**src/rtl/ex_div_pkg.sv**
```systemverilog
// Shared CPU definitions for the EX-stage iterative divider:
// state encoding, step count and the conditional two's-complement helper.
package ex_div_pkg;

    localparam int unsigned DIV_W     = 32;
    localparam int unsigned DIV_STEPS = 32;
    localparam int unsigned CNT_W     = 6;

    // Counter value seen in BUSY once every quotient bit has been produced.
    localparam logic [CNT_W-1:0] LAST_CNT = 6'(DIV_STEPS);

    typedef enum logic [1:0] {
        ST_IDLE = 2'd0,
        ST_BUSY = 2'd1,
        ST_DONE = 2'd2
    } div_state_e;

    function automatic logic [DIV_W-1:0] cond_negate(
        input logic [DIV_W-1:0] val,
        input logic             neg
    );
        if (neg) begin
            cond_negate = ~val + 32'd1;
        end else begin
            cond_negate = val;
        end
    endfunction

endpackage

```
**src/rtl/ex_div_if.sv**
```systemverilog
// EX-stage divider handshake: request/operands from the pipeline,
// stall/done/result back from the divider.
interface ex_div_if;
    import ex_div_pkg::*;

    logic             div_start;
    logic             div_signed;
    logic [DIV_W-1:0] div_a;
    logic [DIV_W-1:0] div_b;
    logic             flush;
    logic             div_stall;
    logic             div_done;
    logic [DIV_W-1:0] div_q;
    logic [DIV_W-1:0] div_r;

    modport master (
        output div_start, div_signed, div_a, div_b, flush,
        input  div_stall, div_done, div_q, div_r
    );

    modport slave (
        input  div_start, div_signed, div_a, div_b, flush,
        output div_stall, div_done, div_q, div_r
    );

endinterface

```
**src/rtl/ex_div_step.sv**
```systemverilog
// One radix-2 restoring division step: shift a dividend bit into the
// partial remainder and subtract the divisor if it fits.
module div_step
    import ex_div_pkg::*;
(
    input  logic [DIV_W-1:0] rem,
    input  logic [DIV_W-1:0] divisor,
    input  logic             dividend_bit,
    output logic [DIV_W-1:0] rem_next,
    output logic             quot_bit
);

    logic [DIV_W-1:0] shifted_s;
    logic [DIV_W:0]   diff_s;

    assign shifted_s = {rem[DIV_W-2:0], dividend_bit};
    assign diff_s    = {1'b0, shifted_s} - {1'b0, divisor};

    // rem < divisor always holds, so a set rem MSB means the shifted value
    // already exceeds the divisor and the 32-bit difference is exact.
    assign quot_bit = rem[DIV_W-1] | ~diff_s[DIV_W];
    assign rem_next = quot_bit ? diff_s[DIV_W-1:0] : shifted_s;

endmodule

```
**src/rtl/ex_div.sv**
```systemverilog
// Multi-cycle DIV/DIVU unit for the EX stage: 32 restoring steps on
// operand magnitudes, sign fix-up on the way into DONE.
module ex_div
    import ex_div_pkg::*;
(
    input  logic    clk,
    input  logic    reset,
    ex_div_if.slave bus
);

    div_state_e       state_r;
    div_state_e       next_state_s;
    logic [CNT_W-1:0] cnt_r;
    logic [DIV_W-1:0] rem_r;
    logic [DIV_W-1:0] dvd_r;
    logic [DIV_W-1:0] dvsr_r;
    logic             q_neg_r;
    logic             r_neg_r;
    logic [DIV_W-1:0] q_r;
    logic [DIV_W-1:0] r_r;
    logic             done_r;

    logic             stall_s;
    logic             accept_s;
    logic             step_s;
    logic             finish_s;
    logic [DIV_W-1:0] step_rem_s;
    logic             step_q_s;
    logic             a_neg_s;
    logic             b_neg_s;

    assign a_neg_s = bus.div_signed & bus.div_a[DIV_W-1];
    assign b_neg_s = bus.div_signed & bus.div_b[DIV_W-1];

    div_step u_step (
        .rem          (rem_r),
        .divisor      (dvsr_r),
        .dividend_bit (dvd_r[DIV_W-1]),
        .rem_next     (step_rem_s),
        .quot_bit     (step_q_s)
    );

    // State register.
    always_ff @(posedge clk) begin
        if (reset) begin
            state_r <= ST_IDLE;
        end else begin
            state_r <= next_state_s;
        end
    end

    // Next-state decode and per-state control strobes.
    always_comb begin
        next_state_s = state_r;
        stall_s      = 1'b0;
        accept_s     = 1'b0;
        step_s       = 1'b0;
        finish_s     = 1'b0;
        case (state_r)
            ST_IDLE: begin
                if (bus.div_start && !bus.flush) begin
                    next_state_s = ST_BUSY;
                    stall_s      = 1'b1;
                    accept_s     = 1'b1;
                end else begin
                    next_state_s = ST_IDLE;
                end
            end
            ST_BUSY: begin
                if (bus.flush) begin
                    next_state_s = ST_IDLE;
                end else if (cnt_r == LAST_CNT) begin
                    next_state_s = ST_DONE;
                    stall_s      = 1'b1;
                    finish_s     = 1'b1;
                end else begin
                    next_state_s = ST_BUSY;
                    stall_s      = 1'b1;
                    step_s       = 1'b1;
                end
            end
            ST_DONE: begin
                // A still-high div_start belongs to the finishing instruction.
                next_state_s = ST_IDLE;
            end
            default: begin
                next_state_s = ST_IDLE;
            end
        endcase
    end

    // Operand latch, iteration datapath and registered results.
    always_ff @(posedge clk) begin
        if (reset) begin
            cnt_r   <= 6'd0;
            rem_r   <= 32'd0;
            dvd_r   <= 32'd0;
            dvsr_r  <= 32'd0;
            q_neg_r <= 1'b0;
            r_neg_r <= 1'b0;
            q_r     <= 32'd0;
            r_r     <= 32'd0;
            done_r  <= 1'b0;
        end else begin
            done_r <= finish_s;
            if (accept_s) begin
                cnt_r   <= 6'd0;
                rem_r   <= 32'd0;
                dvd_r   <= cond_negate(bus.div_a, a_neg_s);
                dvsr_r  <= cond_negate(bus.div_b, b_neg_s);
                // Divide-by-zero keeps the all-ones quotient unsigned-looking.
                q_neg_r <= (a_neg_s ^ b_neg_s) & (|bus.div_b);
                r_neg_r <= a_neg_s;
            end else if (step_s) begin
                cnt_r <= cnt_r + 6'd1;
                rem_r <= step_rem_s;
                dvd_r <= {dvd_r[DIV_W-2:0], step_q_s};
            end else if (finish_s) begin
                q_r <= cond_negate(dvd_r, q_neg_r);
                r_r <= cond_negate(rem_r, r_neg_r);
            end
        end
    end

    assign bus.div_stall = stall_s & ~reset;
    assign bus.div_done  = done_r;
    assign bus.div_q     = q_r;
    assign bus.div_r     = r_r;

endmodule
```
**src/flat_wrapper.sv**
```systemverilog
// flat-port wrapper written by rule: the top's interface ports become plain ports
module ex_div_flat import ex_div_pkg::*;
  (clk, reset, bus_div_start, bus_div_signed, bus_div_a, bus_div_b, bus_flush, bus_div_stall, bus_div_done, bus_div_q, bus_div_r);
  ex_div_if bus_i ();
  input  logic clk;
  input  logic reset;
  input wire logic [$bits(bus_i.div_start)-1:0] bus_div_start;
  input wire logic [$bits(bus_i.div_signed)-1:0] bus_div_signed;
  input wire logic [$bits(bus_i.div_a)-1:0] bus_div_a;
  input wire logic [$bits(bus_i.div_b)-1:0] bus_div_b;
  input wire logic [$bits(bus_i.flush)-1:0] bus_flush;
  output wire logic [$bits(bus_i.div_stall)-1:0] bus_div_stall;
  output wire logic [$bits(bus_i.div_done)-1:0] bus_div_done;
  output wire logic [$bits(bus_i.div_q)-1:0] bus_div_q;
  output wire logic [$bits(bus_i.div_r)-1:0] bus_div_r;
  assign bus_i.div_start = bus_div_start;
  assign bus_i.div_signed = bus_div_signed;
  assign bus_i.div_a = bus_div_a;
  assign bus_i.div_b = bus_div_b;
  assign bus_i.flush = bus_flush;
  assign bus_div_stall = bus_i.div_stall;
  assign bus_div_done = bus_i.div_done;
  assign bus_div_q = bus_i.div_q;
  assign bus_div_r = bus_i.div_r;
  ex_div u_core (.clk(clk), .reset(reset), .bus(bus_i));
endmodule
```
**config.mk**
```make
export PLATFORM = asap7
export DESIGN_NAME = ex_div_flat
export DESIGN_NICKNAME = d
export VERILOG_FILES = /design/src/rtl/ex_div_pkg.sv /design/src/rtl/ex_div_if.sv /design/src/rtl/ex_div_step.sv /design/src/rtl/ex_div.sv /design/src/flat_wrapper.sv
export SDC_FILE = /design/constraint.sdc
export NUM_CORES = 1
export LEC_CHECK = 0
export BUFFER_PORTS_ARGS = -buffer_cell BUFx2_ASAP7_75t_R
export CORE_MARGIN = 2
export CORE_UTILIZATION = 57
export CORNER = WC
export CTS_BUF_LIST = BUFx16f_ASAP7_75t_R
export DETAILED_ROUTE_END_ITERATION = 16
export GPL_TIMING_DRIVEN = 0
export PLACE_DENSITY = 0.77
export SYNTH_ARGS = -nofsm -noshare
export SYNTH_HDL_FRONTEND = slang
export SYNTH_SLANG_ARGS = --single-unit
```
**constraint.sdc**
```tcl
# times in ps, capacitances in fF
create_clock -name clk -period 810 [get_ports clk]
set_clock_uncertainty 20 [all_clocks]
set_input_delay 81 -clock clk [delete_from_list [all_inputs] [get_ports clk]]
set_output_delay 81 -clock clk [all_outputs]
set_load 0.5 [all_outputs]
```
==> impl_metrics.tcl, run 1 <==
set metrics [dict create \
    path_clk_slew_ps 20 \
    rows 66 \
    floorplan.initialDensity 0.581 \
    power_per_cell_area_mw_per_mm2 2830 \
    vdd.ir_drop.worst_mv 2.16 \
    clock-root-buffer "BUFx16f_ASAP7_75t_R" \
    max_cap_violations 0 \
    largest_family_of_logic_cells_by_synthesized_area "compound AO/OA/AOI/OAI gates" \
    io_buf_count 133 \
    clock_latency_ps 87 \
    regToRegEndpoint "u_core.bus.div_r[27]" \
    critPathCaptureType "register" \
    rsz0062_at_grt "no" \
    hold_class "in -> reg" \
    holdPathEnd "u_core.dvsr_r[26]" \
    busiest_layer "M2" \
    dieWidth_um 22.1 \
    gr-usage-all-layers 0.113 \
    diodes 0 \
    layout.nets 1755 \
    mappedNetlistNets 1603 \
    netlist-cell-type-count 35 \
    cts.path.max_buffers 2 \
    synth_adder_area_share 0.0116 \
    grtUsagem2 0.259 \
    globalRoute.totalOverflow 0 \
    worst_slew_margin_rel 0.427 \
    fin_setup_tns_ps 0 \
    fmaxAchievable_ghz 1.31 \
    die_h_um 22.1 \
    grt_first_pass_wirelength_um 6920 \
    gate_count_of_the_mapped_netlist 1533 \
    min_from "bus_div_b[26]" \
    final_critical_path_time_including_i_o_delays_and_setup_ps 764 \
    postCtsSetupBuffers 0 \
    synthXorXnorAreaFrac 0.154 \
    m4_usage 0.0330 \
    cp.arrival_ps 821 \
    layout-area-overhead-vs-synth_pct 11.6 \
    seq_area_frac_synth 0.267 \
    ys.warnings.count 1 \
    synth_top_area_frac 0.267 \
    fin_crit_sh 0.944 \
    yosys-top-cells-count "DFFHQNx1_ASAP7_75t_R (171), BUFx2_ASAP7_75t_R (167), INVx1_ASAP7_75t_R (125)" \
    dr_total_vias 14453 \
    critical_path_peak_fanout 10 \
    gpl.final_weighted_congestion 0.626 \
    antenna_violating_nets_post_route 0 \
    clkSinkCount 171 \
    post-synth-top-count-cell "DFFHQNx1_ASAP7_75t_R" \
    total_length_of_routed_wires_um 4650 \
    tritoncts.num_buffers 17 \
    groute.layer.m3.usage 0.227 \
    netlist_top_cells_area "DFFHQNx1_ASAP7_75t_R (27%), XNOR2x2_ASAP7_75t_R (11%), BUFx2_ASAP7_75t_R (6.5%)" \
    power.leakage_nw 3030 \
    routed-wl-m3_um 2220 \
    ys_ff_latch 171 \
    drtPass1Iterations 4 \
    finalWorstSetupSlack_ps 45.7 \
    worstMarginPinSlew_ps 183 \
    core_um2 321 \
    async_reset_ff_frac 0 \
    post_drt_wl_per_cell_um 2.54 \
    m4_length_um 533 \
    worst_reg_to_reg_cells 10 \
    hold_path_cell_cnt 3 \
    timing.critical_path.from_type "register" \
    regToRegSetupSlack_ps 46 \
    fp.dieArea_um2 488 \
    yosys_most_used_dff "DFFHQNx1_ASAP7_75t_R" \
    tritoncts "built" \
    syn-cell-area_um2 187 \
    largest_net_degree_at_the_start_of_global_routing 17 \
    setup-violations-final 0 \
    hold_buffers 0 \
    synth_simple_gate_area_share 0.223 \
    avgSynthCellArea_um2 0.122 \
    synth-compound-area-share 0.250 \
    detail_route.iter0.violations 375 \
    h-tree-depth 4 \
    first_global_vias 12783 \
    vias_per_cell 7.90 \
    finalHoldViolations 0 \
    timing_worst_setup_path_type "reg -> reg" \
    post_cts_resize_count 0 \
    run_status "completed" \
    synth.largest_area_cell "DFFHQNx1_ASAP7_75t_R" \
    timing.final.max_slew_violations 0 \
    drc 0 \
    worst_r2r_startpoint "u_core.rem_r[0]" \
    design.portCount 135 \
    pre_cts_ws_ps 32.5 \
    proportion_of_layout_cells_with_a_drive_suffix_above_1 0.504 \
    worst_ep_required_time_ps 867 \
    wirelength_m2_um 1750 \
    half_perimeter_wire_length_after_detailed_placement_um 3740 \
]
==> cell usage in the layout, fill, tap and decap left out, types with 5 or more instances in the layout <==
cell                    n
BUFx2_ASAP7_75t_R     300
DFFHQNx1_ASAP7_75t_R  171
INVx1_ASAP7_75t_R     125
XNOR2x2_ASAP7_75t_R   123
AO21x1_ASAP7_75t_R    118
AND2x2_ASAP7_75t_R    110
OA211x2_ASAP7_75t_R    92
AND3x1_ASAP7_75t_R     75
OR2x2_ASAP7_75t_R      67
NAND2x1_ASAP7_75t_R    66
OR3x1_ASAP7_75t_R      61
OA21x2_ASAP7_75t_R     55
XOR2x2_ASAP7_75t_R     54
AO22x1_ASAP7_75t_R     33
OAI22x1_ASAP7_75t_R    31
NOR2x1_ASAP7_75t_R     27
OAI21x1_ASAP7_75t_R    22
AOI21x1_ASAP7_75t_R    19
BUFx16f_ASAP7_75t_R    19
OR4x1_ASAP7_75t_R      18
AND4x1_ASAP7_75t_R     17
AO32x1_ASAP7_75t_R     17
AO221x1_ASAP7_75t_R    16
MAJx2_ASAP7_75t_R      15
AND5x1_ASAP7_75t_R     10
NOR3x1_ASAP7_75t_R      5
==> layer usage <==
metal | up-vias | part of all wire
M3 | 985 | 0.48
M2 | 7791 | 0.38
M5 | 0 | 0.031
M7 | - | 0
M6 | 0 | 0
M1 | 5535 | -
M4 | 142 | 0.11
==> flip-flops by register name, summed over array words and instances (netlist names) <==
register	count
u_core.r_neg_r	1
u_core.dvd_r	32
u_core.bus.div_q	32
u_core.state_r	2
u_core.dvsr_r	32
u_core.bus.div_r	32
u_core.bus.div_done	1
u_core.cnt_r	6
u_core.rem_r	32
u_core.q_neg_r	1
==> stage by stage <==
step	std cells	total power, mW	instance area [um^2]	util	hold WS [ps]
final	1830	0.591	208	0.648	15.1
after global routing	1830	0.603	208	0.648	11.5
after CTS	1830	0.590	208	0.648	9.98
after detailed placement	1798	0.371	200	0.623	63.1
after global placement	1798	0.369	200	0.623	62.7
after floorplan	1533	0.346	187	-	60.7
==> area by class of cell <==
class	count	area (um^2)
Multi-Input combinational cell	1070	119
Fill cell	1771	113
Sequential cell	171	49.9
Buffer	167	12.2
Timing Repair Buffer	133	9.70
Clock buffer	19	6.09
Inverter	125	5.47
Tap cell	132	3.85
Clock inverter	13	1.81
==> cell families (layout without fill, tap and decap cells) <==
group / Yosys count / after routing
AO/OA/AOI/OAI: 414 / 414
XOR/XNOR: 179 / 179
adder cells (fa/ha/maj): 16 / 16
buffers and inverters: 292 / 457
flip-flops: 171 / 171
AND/OR/NAND/NOR: 461 / 461
==> how the worst max path moves through the flow <==
stage / startpoint / end / slack [ps] / depth (start not counted)
4_1_cts: u_core.rem_r[0] / u_core.bus.div_r[27] / 25 / 10
3_5_place_dp: u_core.rem_r[0] / u_core.bus.div_r[27] / 32 / 10
2_1_floorplan: u_core.rem_r[0] / u_core.bus.div_r[29] / 104 / 10
6_report: u_core.rem_r[0] / u_core.bus.div_r[27] / 46 / 10
5_1_grt: u_core.rem_r[0] / u_core.bus.div_r[27] / 22 / 10
3_3_place_gp: u_core.rem_r[0] / u_core.bus.div_r[27] / 36 / 10
==> critical path, cell delays in order, from the launching register on <==
cell and delay [ps]:
DFFHQNx1_ASAP7_75t_R 91, BUFx2_ASAP7_75t_R 61, AND5x1_ASAP7_75t_R 84, AND5x1_ASAP7_75t_R 89, AND5x2_ASAP7_75t_R 90, AND5x1_ASAP7_75t_R 79
AND3x1_ASAP7_75t_R 56, AO21x1_ASAP7_75t_R 38, XNOR2x2_ASAP7_75t_R 60, OA211x2_ASAP7_75t_R 50, BUFx2_ASAP7_75t_R 30
==> power by group <==
| group | internal [mW] | total, mW | switching (mW) |
|---|---|---|---|
| Combinational | 0.0810 | 0.152 | 0.0686 |
| Sequential | 0.206 | 0.215 | 0.00826 |
| Clock | 0.133 | 0.224 | 0.0907 |
Note: power is estimated with default switching activity, not from simulation.
==> run 2: changes to the inputs <==
- BUFFER_PORTS_ARGS: -buffer_cell BUFx2_ASAP7_75t_R -> unset
- DONT_BUFFER_PORTS: unset -> 1
- PLACE_DENSITY: 0.77 -> 0.73
- SYNTH_HIERARCHICAL: unset -> 1
- SYNTH_MINIMUM_KEEP_SIZE: unset -> 0
==> run 2 against run 1 <==
Against the previous run:
- final cell count is 8.1% higher
- register-to-register slack worse by 32 ps
- sequential power hardly changed
- worst hold slack worse by 7.8 ps
- area after synthesis is 11% higher
- critical endpoint is now u_core/rem_r[3]
==> impl_metrics.tcl, run 2 <==
set metrics [dict create \
    run_status "completed" \
    fill_cells 1926 \
    worstMarginPinSlew_ps 136 \
    setup-violations-final 0 \
    gate_count_of_the_mapped_netlist 1766 \
    half_perimeter_wire_length_after_detailed_placement_um 4370 \
    critical_path_peak_fanout 6 \
    cpPeakStageDelay_ps 86 \
    avgSynthCellArea_um2 0.117 \
    design.portCount 135 \
    vias_per_cell 8.23 \
    clkSinkCount 171 \
    yosys_most_used_dff "DFFHQNx1_ASAP7_75t_R" \
    timing.final.max_slew_violations 0 \
    path_cells "INVx2, INVx2, AND2x4, FAx1, MAJx2, MAJx2, AOI211x1, OA21x2, OA211x2, OA31x2, OA21x2, BUFx3, OR2x2, XNOR2x2, OR3x1, OA211x2, BUFx2" \
    floorplan.initialDensity 0.577 \
    post_drt_wl_per_cell_um 2.73 \
    fin_crit_sh 0.983 \
    layout.nets 1896 \
    largest_net_degree_at_the_start_of_global_routing 18 \
    pre_cts_ws_ps -77.3 \
    fp.dieArea_um2 532 \
    layout-area-overhead-vs-synth_pct 7.61 \
    clock_latency_ps 87 \
    critPathBufInv 4 \
    netlist_top_cells_area "DFFHQNx1_ASAP7_75t_R (24%), XNOR2x2_ASAP7_75t_R (7.5%), BUFx2_ASAP7_75t_R (6.8%)" \
    first_global_vias 13854 \
    most_used_cells_in_the_layout_excluding_fill_and_tap_cells "BUFx2_ASAP7_75t_R (230), INVx1_ASAP7_75t_R (204), DFFHQNx1_ASAP7_75t_R (171), AO21x1_ASAP7_75t_R (128), OA211x2_ASAP7_75t_R (100)" \
    drtPass1Iterations 4 \
    post-synth-top-count-cell "INVx1_ASAP7_75t_R" \
    largest_delay_contributor_family_on_the_critical_path "compound AO/OA/AOI/OAI gates" \
    gpl.final_weighted_congestion 0.603 \
    dieWidth_um 23.1 \
    path_clk_slew_ps 21 \
    cts.path.max_buffers 2 \
    cp.arrival_ps 852 \
    critical-path-slowest-cell "DFFHQNx1_ASAP7_75t_R" \
    gr-usage-all-layers 0.118 \
    proportion_of_layout_cells_with_a_drive_suffix_above_1 0.415 \
    die_h_um 23.1 \
    finalHoldViolations 0 \
    syn-cell-area_um2 207 \
    timing.critical_path.from_type "register" \
    finalWorstSetupSlack_ps 13.9 \
    antenna_violating_nets_post_route 0 \
    max_cap_violations 0 \
    worst_ep_required_time_ps 866 \
    rows 70 \
    power_per_cell_area_mw_per_mm2 2860 \
    vdd.ir_drop.worst_mv 1.62 \
    async_reset_ff_frac 0 \
    netlist-cell-type-count 42 \
    tritoncts "built" \
    worst_slew_margin_rel 0.575 \
    final_critical_path_time_including_i_o_delays_and_setup_ps 796 \
    h-tree-depth 4 \
    detail_route.iter0.violations 488 \
    layout.cells.most_common "BUFx2_ASAP7_75t_R" \
    fmaxAchievable_ghz 1.26 \
    ys.warnings.count 34 \
    dr_total_vias 16285 \
    synth.largest_area_cell "DFFHQNx1_ASAP7_75t_R" \
    power.leakage_nw 3020 \
    drc 0 \
    globalRoute.totalOverflow 0 \
    final_core_utilization 0.620 \
    io_buf_count 0 \
    seq_area_frac_synth 0.241 \
    clock-root-buffer "BUFx16f_ASAP7_75t_R" \
    tritoncts.num_buffers 17 \
    grt_first_pass_wirelength_um 7900 \
    core_um2 359 \
    hold_class "in -> reg" \
    timing_worst_setup_path_type "reg -> reg" \
    total_length_of_routed_wires_um 5400 \
    diodes 0 \
    critPathCaptureType "register" \
    synth_top_area_frac 0.241 \
    yosys-top-cells-count "INVx1_ASAP7_75t_R (215), BUFx2_ASAP7_75t_R (193), DFFHQNx1_ASAP7_75t_R (171)" \
    mappedNetlistNets 1836 \
    ys_ff_latch 171 \
]
==> run 2: changes by cell type in the layout (fill, tap and decap cells not counted), moves of 17 or more <==
cell / change
AND2x2_ASAP7_75t_R: -18
AND4x1_ASAP7_75t_R: +34
AO22x1_ASAP7_75t_R: -25
AOI21x1_ASAP7_75t_R: +22
BUFx2_ASAP7_75t_R: -70
INVx1_ASAP7_75t_R: +79
NOR2x1_ASAP7_75t_R: +17
OAI22x1_ASAP7_75t_R: -27
OR2x2_ASAP7_75t_R: -42
OR3x1_ASAP7_75t_R: +38
XNOR2x1_ASAP7_75t_R: +28
XNOR2x2_ASAP7_75t_R: -26
==> run 2: layer usage <==
metal,GRT usage,vias to the layer above,wire length [um]
M1,-,6144,-
M2,0.289,8735,2110
M3,0.212,1297,2340
M4,0.0488,105,791
M5,0.0249,2,149
M6,0.000115,2,0
M7,0.00106,-,5
==> run 2: layout make-up <==
type | count | area, um^2 | area share
Buffer | 200 | 14.9 | 0.0671
Clock buffer | 17 | 5.45 | 0.0245
Clock inverter | 15 | 2.92 | 0.0131
Inverter | 216 | 9.62 | 0.0432
Multi-Input combinational cell | 1178 | 133 | 0.596
Sequential cell | 171 | 49.9 | 0.224
Tap cell | 140 | 4.08 | 0.0183
Timing Repair Buffer | 42 | 3.11 | 0.0139
==> run 2: worst paths after layout <==
path                                          end  slack [ps]               from  depth (start not counted)
worst min-delay path             u_core/dvd_r[19]           7      bus_div_a[19]                          2
worst min register to register  u_core/state_r[0]          76  u_core/state_r[1]                          1
worst max register to register    u_core/rem_r[3]          14   u_core/dvd_r[31]                         17
worst max-delay path              u_core/rem_r[3]          14   u_core/dvd_r[31]                         17
==> run 2: report_power, final <==
group	internal [mW]	switching, mW
clock network	0.122	0.0946
registers	0.208	0.00788
logic	0.107	0.0957
total	0.437	0.198
==> run 2: cell families after synthesis <==
logic type      after synthesis  share of synthesized area
xor+xnor                    168                      0.132
flops                       171                      0.241
buf+inv                     417                      0.118
fa+ha+maj                    30                     0.0194
simple gates                524                      0.236
compound gates              456                      0.254
==> run 2: through the flow <==
| stage | TNS, ps | power (mW) | instances | hold slack [ps] | cell area [um^2] |
|---|---|---|---|---|---|
| 6_report | 0 | 0.638 | 1979 | 7.25 | 223 |
| 5_1_grt | -3.25 | 0.653 | 1979 | 5.22 | 223 |
| 4_1_cts | 0 | 0.635 | 1967 | 2.98 | 222 |
| 3_5_place_dp | -1798 | 0.419 | 1906 | 76.6 | 211 |
| 3_3_place_gp | -1661 | 0.417 | 1906 | 77.6 | 211 |
| 2_1_floorplan | 0 | 0.396 | 1766 | 70.9 | 207 |
==> run 2: worst register-to-register path, delay by kind of cell, from the launching register on <==
kind | cells | stage delay (ps)
buffers and inverters | 4 | 119
XOR/XNOR | 1 | 39
adder cells (fa/ha/maj) | 3 | 128
AO/OA/AOI/OAI | 6 | 291
flip-flops | 1 | 86
AND/OR/NAND/NOR | 3 | 105
==> run 2: timing repair <==
item | 4_1_cts | 5_1_grt
hold buffers | 19 | 0
hold endpoints to repair | 19 | 0
endpoints found under the setup margin | 32 | 31
setup buffers | 9 | 13
resized for setup | 10 | 7
gates cloned | 1 | 0
pin swaps | 7 | 7
